### src/rtl/keypad_pkg.sv
// keypad_pkg: shared types and constants for the keypad scan controller.
//   key_state_e    - debounce FSM state (also exported as a debug port)
//   frame_class_e  - classification of one full-matrix frame
//   frame_info_t   - class plus key code of a frame
//   classify_frame - maps a 16-bit frame snapshot to frame_info_t
package keypad_pkg;

  localparam int DEFAULT_CLK_FREQ = 25_000_000;

  typedef enum logic [1:0] {
    ST_RELEASED   = 2'd0,
    ST_PRESS_DB   = 2'd1,
    ST_HELD       = 2'd2,
    ST_RELEASE_DB = 2'd3
  } key_state_e;

  typedef enum logic [1:0] {
    FR_NONE   = 2'd0,
    FR_SINGLE = 2'd1,
    FR_MULTI  = 2'd2
  } frame_class_e;

  typedef struct packed {
    frame_class_e cls;
    logic [3:0]   code;
  } frame_info_t;

  // Snapshot bit position is col*4+row, while the key code is row*4+col,
  // so the two 2-bit halves of the position are swapped to form the code.
  function automatic frame_info_t classify_frame(input logic [15:0] snap);
    frame_info_t r;
    int unsigned ones;
    logic [3:0]  pos;
    ones = 0;
    pos  = '0;
    for (int i = 0; i < 16; i++) begin
      if (snap[i]) begin
        ones = ones + 1;
        pos  = 4'(i);
      end
    end
    if (ones == 0)      r.cls = FR_NONE;
    else if (ones == 1) r.cls = FR_SINGLE;
    else                r.cls = FR_MULTI;
    r.code = {pos[1:0], pos[3:2]};
    return r;
  endfunction

endpackage

### src/rtl/keypad_scan_ctrl_if.sv
// keypad_scan_ctrl_if: key-event stream from the scanner to its consumer.
//   key_valid - event available; key_code stable while high
//   key_code  - row*4 + col of the pressed key
//   key_ready - consumer accepts the event
// Handshake: an event transfers on every rising clk edge where key_valid and
// key_ready are both 1. The master never drops key_valid or changes key_code
// before the transfer; the consumer may drive key_ready freely.
interface keypad_scan_ctrl_if;
  logic       key_valid;
  logic [3:0] key_code;
  logic       key_ready;

  modport master (output key_valid, output key_code, input key_ready);
  modport slave  (input key_valid, input key_code, output key_ready);
endinterface

### src/rtl/keypad_debounce.sv
// keypad_debounce: frame-stability counter and key FSM.
//   clk, rst_n  - clock, asynchronous active-low reset
//   eof_i       - one-cycle strobe at end of each frame
//   cls_i       - class of the frame ending this cycle
//   code_i      - key code of that frame (meaningful for FR_SINGLE)
//   ev_o        - press event strobe (same cycle as eof_i)
//   ev_code_o   - code belonging to ev_o
//   held_o      - a debounced key is down
//   state_o     - current FSM state for debug
module keypad_debounce
  import keypad_pkg::*;
#(
  parameter int DEBOUNCE_SCANS = 4
) (
  input  logic         clk,
  input  logic         rst_n,
  input  logic         eof_i,
  input  frame_class_e cls_i,
  input  logic [3:0]   code_i,
  output logic         ev_o,
  output logic [3:0]   ev_code_o,
  output logic         held_o,
  output key_state_e   state_o
);

  localparam int CNT_W = $clog2(DEBOUNCE_SCANS + 1);
  // The count is compared before incrementing, so it stops one short of
  // DEBOUNCE_SCANS and can never wrap.
  localparam logic [CNT_W-1:0] CNT_LAST = CNT_W'(DEBOUNCE_SCANS - 1);

  key_state_e       state_q, state_d;
  logic [CNT_W-1:0] cnt_q, cnt_d;
  logic [3:0]       cand_q, cand_d;

  always_ff @(posedge clk or negedge rst_n) begin
    if (!rst_n) begin
      state_q <= ST_RELEASED;
      cnt_q   <= '0;
      cand_q  <= '0;
    end else begin
      state_q <= state_d;
      cnt_q   <= cnt_d;
      cand_q  <= cand_d;
    end
  end

  always_comb begin
    state_d   = state_q;
    cnt_d     = cnt_q;
    cand_d    = cand_q;
    ev_o      = 1'b0;
    // With a single-scan debounce the event comes straight from RELEASED.
    ev_code_o = (state_q == ST_RELEASED) ? code_i : cand_q;
    if (eof_i) begin
      unique case (state_q)
        ST_RELEASED: begin
          if (cls_i == FR_SINGLE) begin
            cand_d = code_i;
            if (DEBOUNCE_SCANS == 1) begin
              state_d = ST_HELD;
              cnt_d   = '0;
              ev_o    = 1'b1;
            end else begin
              state_d = ST_PRESS_DB;
              cnt_d   = CNT_W'(1);
            end
          end
        end
        ST_PRESS_DB: begin
          if (cls_i == FR_SINGLE && code_i == cand_q) begin
            if (cnt_q == CNT_LAST) begin
              state_d = ST_HELD;
              cnt_d   = '0;
              ev_o    = 1'b1;
            end else begin
              cnt_d = cnt_q + CNT_W'(1);
            end
          end else begin
            state_d = ST_RELEASED;
            cnt_d   = '0;
          end
        end
        ST_HELD: begin
          if (cls_i == FR_NONE) begin
            if (DEBOUNCE_SCANS == 1) begin
              state_d = ST_RELEASED;
              cnt_d   = '0;
            end else begin
              state_d = ST_RELEASE_DB;
              cnt_d   = CNT_W'(1);
            end
          end
        end
        ST_RELEASE_DB: begin
          if (cls_i == FR_NONE) begin
            if (cnt_q == CNT_LAST) begin
              state_d = ST_RELEASED;
              cnt_d   = '0;
            end else begin
              cnt_d = cnt_q + CNT_W'(1);
            end
          end else begin
            state_d = ST_HELD;
            cnt_d   = '0;
          end
        end
        default: begin
          state_d = ST_RELEASED;
          cnt_d   = '0;
        end
      endcase
    end
  end

  assign held_o  = (state_q == ST_HELD) || (state_q == ST_RELEASE_DB);
  assign state_o = state_q;

endmodule

### src/rtl/keypad_scan_ctrl.sv
// keypad_scan_ctrl: 4x4 matrix keypad scanner with debounce and event output.
//   clk, rst_n  - clock, asynchronous active-low reset
//   row_n       - keypad rows, active-low (pulled up)
//   col_n       - column drive, exactly one bit low
//   evt         - key-event stream (master side)
//   key_held    - a debounced key is down
//   overflow    - one-cycle pulse when a press event is dropped
//   dbg_state_o - debounce FSM state
module keypad_scan_ctrl
  import keypad_pkg::*;
#(
  parameter int CLK_FREQ       = DEFAULT_CLK_FREQ,
  parameter int SCAN_HZ        = 1000,
  parameter int DEBOUNCE_SCANS = 4
) (
  input  logic                      clk,
  input  logic                      rst_n,
  input  logic [3:0]                row_n,
  output logic [3:0]                col_n,
  keypad_scan_ctrl_if.master        evt,
  output logic                      key_held,
  output logic                      overflow,
  output key_state_e                dbg_state_o
);

  localparam int COL_CYCLES = CLK_FREQ / (SCAN_HZ * 4);
  localparam int SLOT_W     = (COL_CYCLES > 1) ? $clog2(COL_CYCLES) : 1;
  localparam logic [SLOT_W-1:0] SLOT_LAST = SLOT_W'(COL_CYCLES - 1);

  logic [SLOT_W-1:0] slot_q, slot_d;
  logic [1:0]        col_q, col_d;
  logic [3:0]        col_n_q, col_n_d;
  logic [3:0]        sync1_q, sync2_q;
  logic [15:0]       snap_q, snap_d;
  logic              valid_q, valid_d;
  logic [3:0]        code_q, code_d;
  logic              ovf_q, ovf_d;

  logic              last_slot, eof;
  logic [15:0]       frame_now;
  frame_info_t       info;
  logic              ev;
  logic [3:0]        ev_code;

  always_ff @(posedge clk or negedge rst_n) begin
    if (!rst_n) begin
      slot_q  <= '0;
      col_q   <= '0;
      col_n_q <= 4'b1110;
      sync1_q <= 4'hF;
      sync2_q <= 4'hF;
      snap_q  <= '0;
      valid_q <= 1'b0;
      code_q  <= '0;
      ovf_q   <= 1'b0;
    end else begin
      slot_q  <= slot_d;
      col_q   <= col_d;
      col_n_q <= col_n_d;
      sync1_q <= row_n;
      sync2_q <= sync1_q;
      snap_q  <= snap_d;
      valid_q <= valid_d;
      code_q  <= code_d;
      ovf_q   <= ovf_d;
    end
  end

  always_comb begin
    last_slot = (slot_q == SLOT_LAST);
    eof       = last_slot && (col_q == 2'd3);
    slot_d    = last_slot ? '0 : slot_q + SLOT_W'(1);
    col_d     = last_slot ? col_q + 2'd1 : col_q;
    col_n_d   = ~(4'b0001 << col_d);
    snap_d    = snap_q;
    if (last_slot) snap_d[{col_q, 2'b00} +: 4] = ~sync2_q;
    // The column-3 rows are sampled on the same edge the frame is judged,
    // so splice them in directly rather than waiting for snap_q.
    frame_now          = snap_q;
    frame_now[12 +: 4] = ~sync2_q;
    info = classify_frame(frame_now);
  end

  keypad_debounce #(
    .DEBOUNCE_SCANS(DEBOUNCE_SCANS)
  ) u_debounce (
    .clk      (clk),
    .rst_n    (rst_n),
    .eof_i    (eof),
    .cls_i    (info.cls),
    .code_i   (info.code),
    .ev_o     (ev),
    .ev_code_o(ev_code),
    .held_o   (key_held),
    .state_o  (dbg_state_o)
  );

  // One-deep event buffer: a new event replaces a consumed one in the same
  // cycle; an event arriving while the old one is still unaccepted is lost.
  always_comb begin
    valid_d = valid_q;
    code_d  = code_q;
    ovf_d   = 1'b0;
    if (valid_q && evt.key_ready) valid_d = 1'b0;
    if (ev) begin
      if (valid_q && !evt.key_ready) begin
        ovf_d = 1'b1;
      end else begin
        valid_d = 1'b1;
        code_d  = ev_code;
      end
    end
  end

  assign col_n         = col_n_q;
  assign evt.key_valid = valid_q;
  assign evt.key_code  = code_q;
  assign overflow      = ovf_q;

endmodule

### src/flat_wrapper.sv
// flat-port wrapper written by rule: the top's interface ports become plain ports
module keypad_scan_ctrl_flat import keypad_pkg::*;
#(
  parameter int CLK_FREQ       = DEFAULT_CLK_FREQ,
  parameter int SCAN_HZ        = 1000,
  parameter int DEBOUNCE_SCANS = 4
)
  (clk, rst_n, row_n, col_n, key_held, overflow, dbg_state_o, evt_key_valid, evt_key_code, evt_key_ready);
  keypad_scan_ctrl_if evt_i ();
  input  logic clk;
  input  logic rst_n;
  input  logic [3:0] row_n;
  output logic [3:0] col_n;
  output logic key_held;
  output logic overflow;
  output key_state_e dbg_state_o;
  output wire logic [$bits(evt_i.key_valid)-1:0] evt_key_valid;
  output wire logic [$bits(evt_i.key_code)-1:0] evt_key_code;
  input wire logic [$bits(evt_i.key_ready)-1:0] evt_key_ready;
  assign evt_key_valid = evt_i.key_valid;
  assign evt_key_code = evt_i.key_code;
  assign evt_i.key_ready = evt_key_ready;
  keypad_scan_ctrl #(.CLK_FREQ(CLK_FREQ), .SCAN_HZ(SCAN_HZ), .DEBOUNCE_SCANS(DEBOUNCE_SCANS)) u_core (.clk(clk), .rst_n(rst_n), .row_n(row_n), .col_n(col_n), .evt(evt_i), .key_held(key_held), .overflow(overflow), .dbg_state_o(dbg_state_o));
endmodule
### config.mk
export PLATFORM = ihp-sg13g2
export DESIGN_NAME = keypad_scan_ctrl_flat
export DESIGN_NICKNAME = d
export VERILOG_FILES = /design/src/rtl/keypad_pkg.sv /design/src/rtl/keypad_scan_ctrl_if.sv /design/src/rtl/keypad_debounce.sv /design/src/rtl/keypad_scan_ctrl.sv /design/src/flat_wrapper.sv
export SDC_FILE = /design/constraint.sdc
export NUM_CORES = 1
export LEC_CHECK = 0
export BUFFER_PORTS_ARGS = -buffer_cell sg13g2_buf_2
export CORE_UTILIZATION = 35
export DETAILED_ROUTE_END_ITERATION = 12
export PLACE_DENSITY = 0.54
export SETUP_SLACK_MARGIN = 0.05
export SLEW_MARGIN = 20
export SYNTH_ARGS = -nofsm -noshare
export SYNTH_HDL_FRONTEND = slang
export SYNTH_SLANG_ARGS = --single-unit
### constraint.sdc
create_clock -name clk -period 3.2 [get_ports clk]
set_input_delay 0 -clock clk [delete_from_list [all_inputs] [get_ports clk]]
set_output_delay 0 -clock clk [all_outputs]
set_load 0.03 [all_outputs]
==> results of run 1 <==
logic make-up (layout without fill, tap and decap cells):
logic type / Yosys count / in the layout / synth area share
AND/OR/NAND/NOR: 153 / 153 / 0.240
flip-flops: 54 / 54 / 0.454
buffers and inverters: 45 / 85 / 0.0514
AO/OA/AOI/OAI: 42 / 42 / 0.0722
XOR/XNOR: 34 / 34 / 0.0847
multiplexers: 31 / 31 / 0.0978
timing repair:
item,in CTS,in global routing
hold buffers,6,0
gates resized for setup,0,0
endpoints found under the hold margin,7,0
area by class of cell:
class / instances / area, um^2 / share of cell area
timing repair buffer: 42 / 394 / 0.0631
clock inverter: 2 / 10.9 / 0.00174
sequential: 54 / 2650 / 0.424
inverter: 32 / 176 / 0.0282
clock buffer: 9 / 131 / 0.0209
multi-input combinational: 260 / 2880 / 0.462
Yosys cell counts, types with 3 or more instances:
| master | instances |
|---|---|
| sg13g2_dfrbpq_1 | 54 |
| sg13g2_nand2_1 | 34 |
| sg13g2_nor2_1 | 34 |
| sg13g2_inv_1 | 31 |
| sg13g2_mux2_1 | 27 |
| sg13g2_xnor2_1 | 22 |
| sg13g2_o21ai_1 | 18 |
| sg13g2_a21oi_1 | 14 |
| sg13g2_nand3_1 | 13 |
| sg13g2_xor2_1 | 12 |
| sg13g2_and2_1 | 11 |
| sg13g2_nand4_1 | 10 |
| sg13g2_nand2b_1 | 9 |
| sg13g2_buf_1 | 8 |
| sg13g2_nor2b_1 | 6 |
| sg13g2_nor3_1 | 6 |
| sg13g2_or2_1 | 6 |
| sg13g2_and3_1 | 5 |
| sg13g2_a221oi_1 | 4 |
| sg13g2_and4_1 | 4 |
| sg13g2_mux2_2 | 4 |
| sg13g2_nor4_1 | 4 |
| sg13g2_a22oi_1 | 3 |
| sg13g2_buf_2 | 3 |
| sg13g2_nor4_2 | 3 |
final timing paths:
path	startpoint	endpoint	slack, ps
min	u_core.sync1_q[1]	u_core.sync2_q[1]	200
min reg2reg	u_core.sync1_q[1]	u_core.sync2_q[1]	200
min in group asynchronous	rst_n	u_core.u_debounce.state_o[0]	360
max reg2reg	u_core.snap_q[4]	u_core.evt.key_code[1]	670
max in group asynchronous	rst_n	u_core.u_debounce.cand_q[3]	2310
max	u_core.snap_q[4]	u_core.evt.key_code[1]	670
critical path, cell delays in order, from the launching register on:
cell	delay [ps]
sg13g2_dfrbpq_1	240
sg13g2_xnor2_1	250
sg13g2_xnor2_1	210
sg13g2_xor2_1	200
sg13g2_buf_1	180
sg13g2_buf_1	160
sg13g2_nand4_1	70
sg13g2_nand4_1	190
sg13g2_a221oi_1	320
sg13g2_and4_1	210
sg13g2_and3_1	190
sg13g2_mux2_1	180
state kept, by name (all words and copies together), names as in the netlist:
name,count
u_core.slot_q,13
u_core.sync2_q,4
u_core.evt.key_valid,1
u_core.col_n,4
u_core.evt.key_code,4
u_core.sync1_q,4
u_core.u_debounce.cand_q,4
u_core.snap_q,12
u_core.col_q,2
u_core.overflow,1
u_core.u_debounce.cnt_q,3
u_core.u_debounce.state_o,2
metal layers:
metal	GRT usage	wire [um]	vias to the layer above	share of wire
Metal5	0	0	-	0
Metal4	0	182	0	0.019
Metal3	0.0849	4470	37	0.46
Metal2	0.127	5030	1135	0.52
Metal1	-	-	1330	-
metrics by stage:
step | worst slack, ps | cells
detailed placement | 677 | 382
floorplan | 1100 | 359
global placement | 822 | 382
finish | 675 | 399
CTS | 660 | 399
global route | 342 | 399
power groups by stage:
stage	Clock, mW	Combinational (mW)	Sequential, mW
after floorplan	0	0.0286	0.919
after global placement	0	0.0471	0.921
after detailed placement	0	0.0479	0.921
after CTS	0.259	0.0526	0.908
after global routing	0.283	0.0587	0.907
final	0.245	0.0525	0.908
==> summary.txt, run 1 <==
Clocking
  – H-tree depth: 3
  – Bufs on Longest Clock Path: 2
  – Buffer count from post-CTS setup fixing: 0
  – Number of clock sinks: 54
  – Total clock buffers created by CTS: 9
  – Clock network latency to the later pin of the worst-skew pair: ~240 ps
  – Root Buffer Master: sg13g2_buf_4
  – Clock-pin slew reported for the worst setup and hold paths after clock tree synthesis: around 50 ps
  – CTS tree: done

STA
  – Setup repair after global routing missed its margin: false
  – Maximum frequency from static timing analysis: 0.396 GHz
  – Max-fanout violation count: 0
  – Number of failing hold endpoints at the final stage: 0
  – Setup tns final: 0 ps
  – Final setup violation count: 0
  – Period minus WS final: 2530 ps
  – Relative slew slack: 0.873
  – Setup Skew: 7.02 ps
  – Final period util: 0.789
  – Final-report max-slew violation count: 0
  – Final-layout worst hold slack: approximately 200 ps
  – Pin slew with the least headroom to its limit: 318 ps

Pwr
  – Sequential Power Share: 0.753
  – Switching share of power: 0.144
  – Power density normalized to cell area: roughly 190 nW/um^2
  – Clock Power Share: 0.203
  – Combinational fraction of design power: 0.044
  – P_leak: 633 nW
  – Highest ir drop seen on vdd: 2.98 mV
  – Internal: 1.03 mW
  – Reported net switching power: 0.173 mW
  – Power after layout: roughly 1.2 mW

Floorplanning
  – Count of standard-cell rows: 33
  – Boundary Pins: 20
  – Horizontal die dimension: 164 um
  – Vertical die dimension: 164 um
  – Area of the die: 26900 um^2
  – Initial cell density of the core: 0.363
  – Core region area: 16000 um^2
  – Number of tap instances: 0

Routing
  – Total number of vias: about 2500
  – Final Routed Wirelength: between 9000 and 10000 um
  – Via density: roughly 6.3
  – Drc violations: 0
  – Number of detailed-routing iterations run before antenna repair: 4
  – Drt wl/cell: ~24 um
  – Number of design-rule violations left by the first detailed-router iteration: 158
  – Final ANT Viol Nets: 0

Cells and area
  – Layout overhead on the synthesized area: 7.07%
  – Layout Cell Area excl Fill: slightly above 6000 um^2
  – Most common cell after layout, fill and taps aside: sg13g2_dfrbpq_1
  – Filler instances: 1037
  – Number of antenna repair diodes: 0
  – Final-stage net count: 406
  – Share of the core filled with cells: 0.389
  – Highest-count cells in the layout ignoring fill and taps: sg13g2_dfrbpq_1, sg13g2_nand2_1, sg13g2_nor2_1, sg13g2_inv_1, sg13g2_mux2_1
  – Layout cell share with drive strength beyond 1: 0.0977

Setup path
  – Highest net fanout along the worst path: 7
  – Nature of the critical path startpoint: register
  – Critical path arrival: 2640 ps
  – R2r worst-path depth: 11
  – Capturing element type of the critical path: register
  – CP Class: reg2reg
  – Data required, critical path: roughly 3300 ps

Global route
  – Wire length of the first global-routing pass: 15800 um
  – Congestion Overflow GR: 0
  – Maximum number of pins on one net before global-route repair: 9
  – Total track usage: 0.0518
  – Vias in the first global route: 2588
  – Initial antenna violation count: 0

Placement
  – Final weighted congestion in routability-driven placement: 0.463
  – Placed Instance Area: between 6000 and 7000 um^2
  – Post-DP HPWL: about 7600 um
  – Count of port buffers added during placement: 19

Yosys
  – Synth Cell Area: 5830 um^2
  – Commonest register cell after synthesis: sg13g2_dfrbpq_1
  – Cell accounting for the most synthesized area: sg13g2_dfrbpq_1
  – Sequential element share of the synthesized area: 0.454
  – Total nets after synthesis: 366
  – Yosys warning count: 1
  – Area contributors post-synth: sg13g2_dfrbpq_1, sg13g2_mux2_1, sg13g2_xnor2_1
  – Number of distinct standard cells referenced by the synthesized netlist: 35
  – Share of Yosys cell area claimed by the top area cell type: 0.454
  – Avg Cell Area, Syn: 16.2 um^2
  – Syn Inst Count: 359
  – Number of storage elements in the synthesis netlist: 54

Hold path
  – Depth of the worst hold-timing path: 0
  – Class of the most critical hold timing path: reg2reg

Status
  – Run status: finished clean

Run
  – Maximum Capacitance Violations: 0
Power figures use the tool's default switching activity.
==> run 2: changes to the inputs <==
clock period = 2.6 ns   (was 3.2 ns; I/O delays follow)
==> summary.txt, run 2 (synthesized netlist as in run 1, its figures left out) <==
Setup path
  – Cell breakdown of the critical path: xnor2_1 -> xnor2_1 -> xor2_1 -> buf_2 -> buf_1 -> mux2_2 -> a221oi_1 -> and3_1 -> and4_1 -> and3_1 -> mux2_1
  – R2r worst-path depth: 11 (unchanged)
  – Capturing element type of the critical path: register
  – Largest incremental delay on the critical path: 240 ps (-80 ps)
  – Critical path arrival: 2430 ps (-210 ps)
  – Data required, critical path: 2730 ps (-590 ps)
  – Nature of the critical path startpoint: register
  – Highest net fanout along the worst path: 7 (unchanged)
  – CP Class: reg2reg
  – Slowest CP cell: sg13g2_dfrbpq_1
  – Setup slack of the most critical reg-to-reg path: 300 ps (-370 ps)

Cells and area
  – Register cell area after layout: 2650 um^2 (unchanged)
  – Most common cell after layout, fill and taps aside: sg13g2_dfrbpq_1
  – Layout overhead on the synthesized area: 7.72%
  – Number of antenna repair diodes: 0 (unchanged)
  – Largest register by flop count: u_core.slot_q
  – Filler instances: 1011 (-2.5%)
  – Layout cell share with drive strength beyond 1: 0.0990 (+0.00127)
  – Multi-input gate area in the final layout: 2880 um^2 (unchanged)
  – Final-stage net count: 411 (+1.2%)
  – Regs by FF count: u_core.slot_q: 13 flops, u_core.snap_q: 12 flops
  – Max FFs per register: 13 (unchanged)
  – Highest-count cells in the layout ignoring fill and taps: sg13g2_dfrbpq_1, sg13g2_nand2_1, sg13g2_nor2_1, sg13g2_inv_1, sg13g2_mux2_1

Floorplanning
  – Number of tap instances: 0 (unchanged)
  – Area of the die: 26900 um^2 (unchanged)
  – Count of standard-cell rows: 33 (unchanged)
  – Vertical die dimension: 164 um (unchanged)
  – Initial cell density of the core: 0.363 (unchanged)
  – Boundary Pins: 20 (unchanged)
  – Horizontal die dimension: 164 um (unchanged)
  – Core region area: 16000 um^2 (unchanged)

Routing
  – Drc violations: 0 (unchanged)
  – Wire length the detailed router placed on Metal2: 5220 um (+3.8%)
  – Number of design-rule violations left by the first detailed-router iteration: 180 (+14%)
  – Via density: 6.07 (-3.2%)
  – Total number of vias: 2452 (-2.0%)
  – Final Routed Wirelength: 9750 um (+0.68%)
  – WL Metal4: 176 um (-3.3%)
  – Drt wl/cell: 24.1 um (-0.56%)
  – Total length of routed Metal3 wires: 4350 um (-2.6%)
  – Final ANT Viol Nets: 0 (unchanged)
  – Number of detailed-routing iterations run before antenna repair: 4 (unchanged)

Pwr
  – Highest ir drop seen on vdd: 3.73 mV (+25%)
  – Power density normalized to cell area: 238 nW/um^2 (+23%)
  – P_leak: 634 nW (+0.16%)

Clocking
  – Number of clock sinks: 54 (unchanged)
  – Total clock buffers created by CTS: 9 (unchanged)
  – Root Buffer Master: sg13g2_buf_4
  – Clock network latency to the later pin of the worst-skew pair: 250 ps (about the same)
  – Bufs on Longest Clock Path: 2 (unchanged)
  – CTS tree: done
  – Clock-pin slew reported for the worst setup and hold paths after clock tree synthesis: 50 ps (about the same)
  – H-tree depth: 3 (unchanged)

Global route
  – Vias in the first global route: 2618 (+1.2%)
  – Total track usage: 0.0528 (+0.00101)
  – Congestion Overflow GR: 0 (unchanged)
  – Initial antenna violation count: 0 (unchanged)
  – Wire length of the first global-routing pass: 16200 um (+2.0%)
  – Maximum number of pins on one net before global-route repair: 9 (unchanged)

STA
  – Maximum frequency from static timing analysis: 0.435 GHz (+9.8%)
  – Final period util: 0.884 (+0.0950)
  – Final-report max-slew violation count: 0 (unchanged)
  – Final-layout worst hold slack: 197 ps (-1.00 ps)
  – Pin slew with the least headroom to its limit: 327 ps (+8.70 ps)
  – Relative slew slack: 0.870 (-0.00347)
  – Number of failing hold endpoints at the final stage: 0 (unchanged)
  – Setup Skew: 9.76 ps (+2.74 ps)
  – Max-fanout violation count: 0 (unchanged)
  – Final setup violation count: 0 (unchanged)
  – Worst Slack Setup Final: 301 ps (-374 ps)
  – Setup repair after global routing missed its margin: false
  – Period minus WS final: 2300 ps (-226 ps)
  – Setup tns final: 0 ps (unchanged)

Hold path
  – Class of the most critical hold timing path: reg2reg
  – Depth of the worst hold-timing path: 0 (unchanged)

Placement
  – Post-Place Worst Slack: 210 ps (-467 ps)
  – Post-DP HPWL: 7610 um (+0.18%)
  – Final weighted congestion in routability-driven placement: 0.463 (about the same)
  – Count of port buffers added during placement: 19 (unchanged)

Run
  – Maximum Capacitance Violations: 0 (unchanged)

Status
  – Run status: finished clean
-- run 2: cell count changes in the layout (fill, tap and decap cells not counted), sizes merged --
cell,before,now
buf,45,50
-- run 2: path summary, 6_finish.rpt --
kind | from | endpoint
max in group asynchronous | rst_n | u_core.u_debounce.cand_q[1]
min in group asynchronous | rst_n | u_core.slot_q[7]
max | u_core.snap_q[4] | u_core.evt.key_code[1]
max reg2reg | u_core.snap_q[4] | u_core.evt.key_code[1]
min | u_core.sync1_q[1] | u_core.sync2_q[1]
min reg2reg | u_core.sync1_q[1] | u_core.sync2_q[1]
-- run 2: worst max-delay path: cells and delay by family, from the launching register on --
family                 cells  cell delay [ps]
multiplexers               2              390
AO/OA/AOI/OAI              1              150
buffers and inverters      2              270
AND/OR/NAND/NOR            3              540
XOR/XNOR                   3              600
flip-flops                 1              240
-- run 2: cell type report --
cell class / count / share of cell area
clock buffer: 9 / 0.0208
clock inverter: 2 / 0.00173
inverter: 32 / 0.0280
multi-input combinational: 260 / 0.459
sequential: 54 / 0.421
timing repair buffer: 47 / 0.0688
-- run 2: metal layers --
layer / up-vias / part of all wire / track usage
Metal1: 1340 / - / -
Metal2: 1080 / 0.54 / 0.131
Metal3: 32 / 0.45 / 0.0847
Metal4: 0 / 0.018 / 0
Metal5: - / 0 / 0
-- run 2: power breakdown --
part	internal (mW)	total (mW)	switching [mW]
sequential	1.11	1.12	0.00432
clock	0.130	0.312	0.182
combinational	0.0270	0.0635	0.0365
-- run 2: timing repair --
item	in CTS	in global routing
hold endpoints to repair	7	0
setup buffers	0	2
setup endpoints to repair	0	9
gates resized for setup	0	0
hold buffers	6	0
-- run 2: metrics by stage --
stage | utilization | instances | cell area (um^2) | power [mW]
final | 0.391 | 404 | 6280 | 1.49
after CTS | 0.390 | 402 | 6260 | 1.51
after global routing | 0.391 | 404 | 6280 | 1.54
after global placement | 0.375 | 385 | 6020 | 1.19
after detailed placement | 0.375 | 385 | 6020 | 1.19
after floorplan | - | 359 | 5830 | 1.17
==> run 3: changes to the inputs <==
CORE_ASPECT_RATIO = 1.75   (was not set)
CTS_CLUSTER_SIZE = 4   (was not set)
HOLD_SLACK_MARGIN = 0.03   (was not set)
==> summary.txt, run 3 (synthesized netlist as in run 1, its figures left out) <==
Status
  – Run status: finished clean

Global route
  – Wire length of the first global-routing pass: 16500 um (+2.3%)
  – Maximum number of pins on one net before global-route repair: 9 (unchanged)
  – Total track usage: 0.0549 (+0.00210)
  – Initial antenna violation count: 0 (unchanged)
  – Congestion Overflow GR: 0 (unchanged)
  – Vias in the first global route: 2539 (-3.0%)

Setup path
  – Highest net fanout along the worst path: 8 (+1)
  – Data required, critical path: 2660 ps (-70 ps)
  – Nature of the critical path startpoint: register
  – Capturing element type of the critical path: register
  – Critical path arrival: 2440 ps (about the same)
  – Origin of the critical flop-to-flop path: u_core.snap_q[1]
  – CP Class: reg2reg
  – Source of the critical timing path: u_core.snap_q[1]

Cells and area
  – Share of the core filled with cells: 0.392 (+0.00121)
  – Layout cell share with drive strength beyond 1: 0.0998 (+0.000741)
  – Register cell area after layout: 2650 um^2 (unchanged)
  – Regs by FF count: u_core.slot_q: 13 flops, u_core.snap_q: 12 flops
  – Number of antenna repair diodes: 0 (unchanged)
  – Multi-input gate area in the final layout: 2880 um^2 (unchanged)
  – Filler instances: 1040 (+2.9%)
  – Final-stage net count: 408 (-0.73%)
  – Max FFs per register: 13 (unchanged)
  – Layout overhead on the synthesized area: 8.59%
  – Most common cell after layout, fill and taps aside: sg13g2_dfrbpq_1
  – Highest-count cells in the layout ignoring fill and taps: sg13g2_dfrbpq_1, sg13g2_nand2_1, sg13g2_nor2_1, sg13g2_inv_1, sg13g2_mux2_1
  – Largest register by flop count: u_core.slot_q

Floorplanning
  – Initial cell density of the core: 0.361 (-0.00180)
  – Boundary Pins: 20 (unchanged)
  – Vertical die dimension: 206 um (+25%)
  – Number of tap instances: 0 (unchanged)
  – Count of standard-cell rows: 44 (+33%)
  – Horizontal die dimension: 133 um (-19%)
  – Core region area: 16100 um^2 (+0.50%)
  – Area of the die: 27300 um^2 (+1.3%)

Routing
  – Total number of vias: 2497 (+1.8%)
  – Final Routed Wirelength: 10200 um (+4.4%)
  – Final ANT Viol Nets: 0 (unchanged)
  – Total length of routed Metal3 wires: 3520 um (-19%)
  – Wire length the detailed router placed on Metal2: 6350 um (+22%)
  – Number of design-rule violations left by the first detailed-router iteration: 163 (-9.4%)
  – WL Metal4: 300 um (+70%)
  – Drc violations: 0 (unchanged)
  – Number of detailed-routing iterations run before antenna repair: 4 (unchanged)
  – Via density: 6.23 (+2.6%)
  – Drt wl/cell: 25.4 um (+5.2%)

Clocking
  – Clock network latency to the later pin of the worst-skew pair: 180 ps (-70 ps)
  – Number of clock sinks: 54 (unchanged)
  – Clock-pin slew reported for the worst setup and hold paths after clock tree synthesis: 30 ps (-20 ps)
  – CTS tree: done
  – Count of cells resized by post-cts repair: 0 (unchanged)
  – H-tree depth: 3 (unchanged)
  – Total clock buffers created by CTS: 9 (unchanged)
  – Root Buffer Master: sg13g2_buf_8
  – Bufs on Longest Clock Path: 2 (unchanged)

STA
  – Setup repair after global routing missed its margin: false
  – Max-fanout violation count: 0 (unchanged)
  – Final-report max-slew violation count: 0 (unchanged)
  – Pin slew with the least headroom to its limit: 334 ps (+6.87 ps)
  – Maximum frequency from static timing analysis: 0.421 GHz (-3.2%)
  – Relative slew slack: 0.867 (-0.00274)
  – Setup tns final: 0 ps (unchanged)
  – Worst Slack Setup Final: 224 ps (-76.8 ps)
  – Final period util: 0.914 (+0.0295)
  – Setup Skew: 2.33 ps (-7.43 ps)
  – Number of failing hold endpoints at the final stage: 0 (unchanged)
  – Final-layout worst hold slack: 51.3 ps (-146 ps)
  – Period minus WS final: 2380 ps (+76.8 ps)
  – Final setup violation count: 0 (unchanged)

Placement
  – Post-Place Worst Slack: 178 ps (-31.7 ps)
  – Count of port buffers added during placement: 19 (unchanged)
  – Final weighted congestion in routability-driven placement: 0.476 (+2.9%)
  – Post-DP HPWL: 8030 um (+5.5%)

Run
  – Maximum Capacitance Violations: 0 (unchanged)

Pwr
  – Highest ir drop seen on vdd: 2.87 mV (-23%)
  – Power density normalized to cell area: 259 nW/um^2 (+8.9%)
  – P_leak: 634 nW (about the same)

Hold path
  – Class of the most critical hold timing path: in2async
==> run 3: worst max-delay path: stages, from the launching register on <==
cell and delay (ps):
sg13g2_dfrbpq_1 250, sg13g2_xor2_1 200, sg13g2_xnor2_1 180, sg13g2_xor2_1 230
sg13g2_buf_2 180, sg13g2_buf_1 170, sg13g2_mux2_1 200, sg13g2_a221oi_1 100
sg13g2_and3_1 210, sg13g2_and4_1 170, sg13g2_and3_1 190, sg13g2_mux2_1 180
==> run 3: final cells by class <==
type                            count  area share
Clock buffer                        9      0.0335
Clock inverter                      2     0.00172
Inverter                           32      0.0278
Multi-Input combinational cell    260       0.456
Sequential cell                    54       0.418
Timing Repair Buffer               44      0.0634
==> run 3: worst paths after layout <==
| path | end | slack (ps) | depth (start not counted) |
|---|---|---|---|
| max in group asynchronous | u_core.snap_q[10] | 1880 | 4 |
| setup / recovery | u_core.evt.key_code[2] | 220 | 11 |
| hold reg to reg | u_core.sync2_q[1] | 190 | 0 |
| hold / removal | u_core.slot_q[9] | 50 | 1 |
| setup reg to reg | u_core.evt.key_code[2] | 220 | 11 |
| min in group clk | u_core.sync2_q[1] | 190 | 0 |
==> run 3: per-layer routing <==
layer | track usage | vias up | part of all wire
Metal5 | 0 | - | 0.00039
Metal4 | 0.00293 | 2 | 0.029
Metal3 | 0.0666 | 39 | 0.35
Metal2 | 0.163 | 1107 | 0.62
Metal1 | - | 1349 | -
==> run 3: through the flow <==
step	instances	cell area, um^2	power [mW]
global route	401	6330	1.68
finish	401	6330	1.64
CTS	400	6320	1.65
floorplan	359	5830	1.17
detailed placement	384	6020	1.19
global placement	384	6020	1.19
==> run 3: where the power goes <==
part           internal (mW)  switching (mW)
registers               1.12         0.00521
logic                 0.0257          0.0362
clock network          0.257           0.195
total                   1.40           0.237
==> run 3: timing repair <==
item                                    4_1_cts  5_1_grt
setup buffers                                 0        1
endpoints found under the setup margin        0        7
hold buffers                                  5        0
endpoints found under the hold margin         5        0
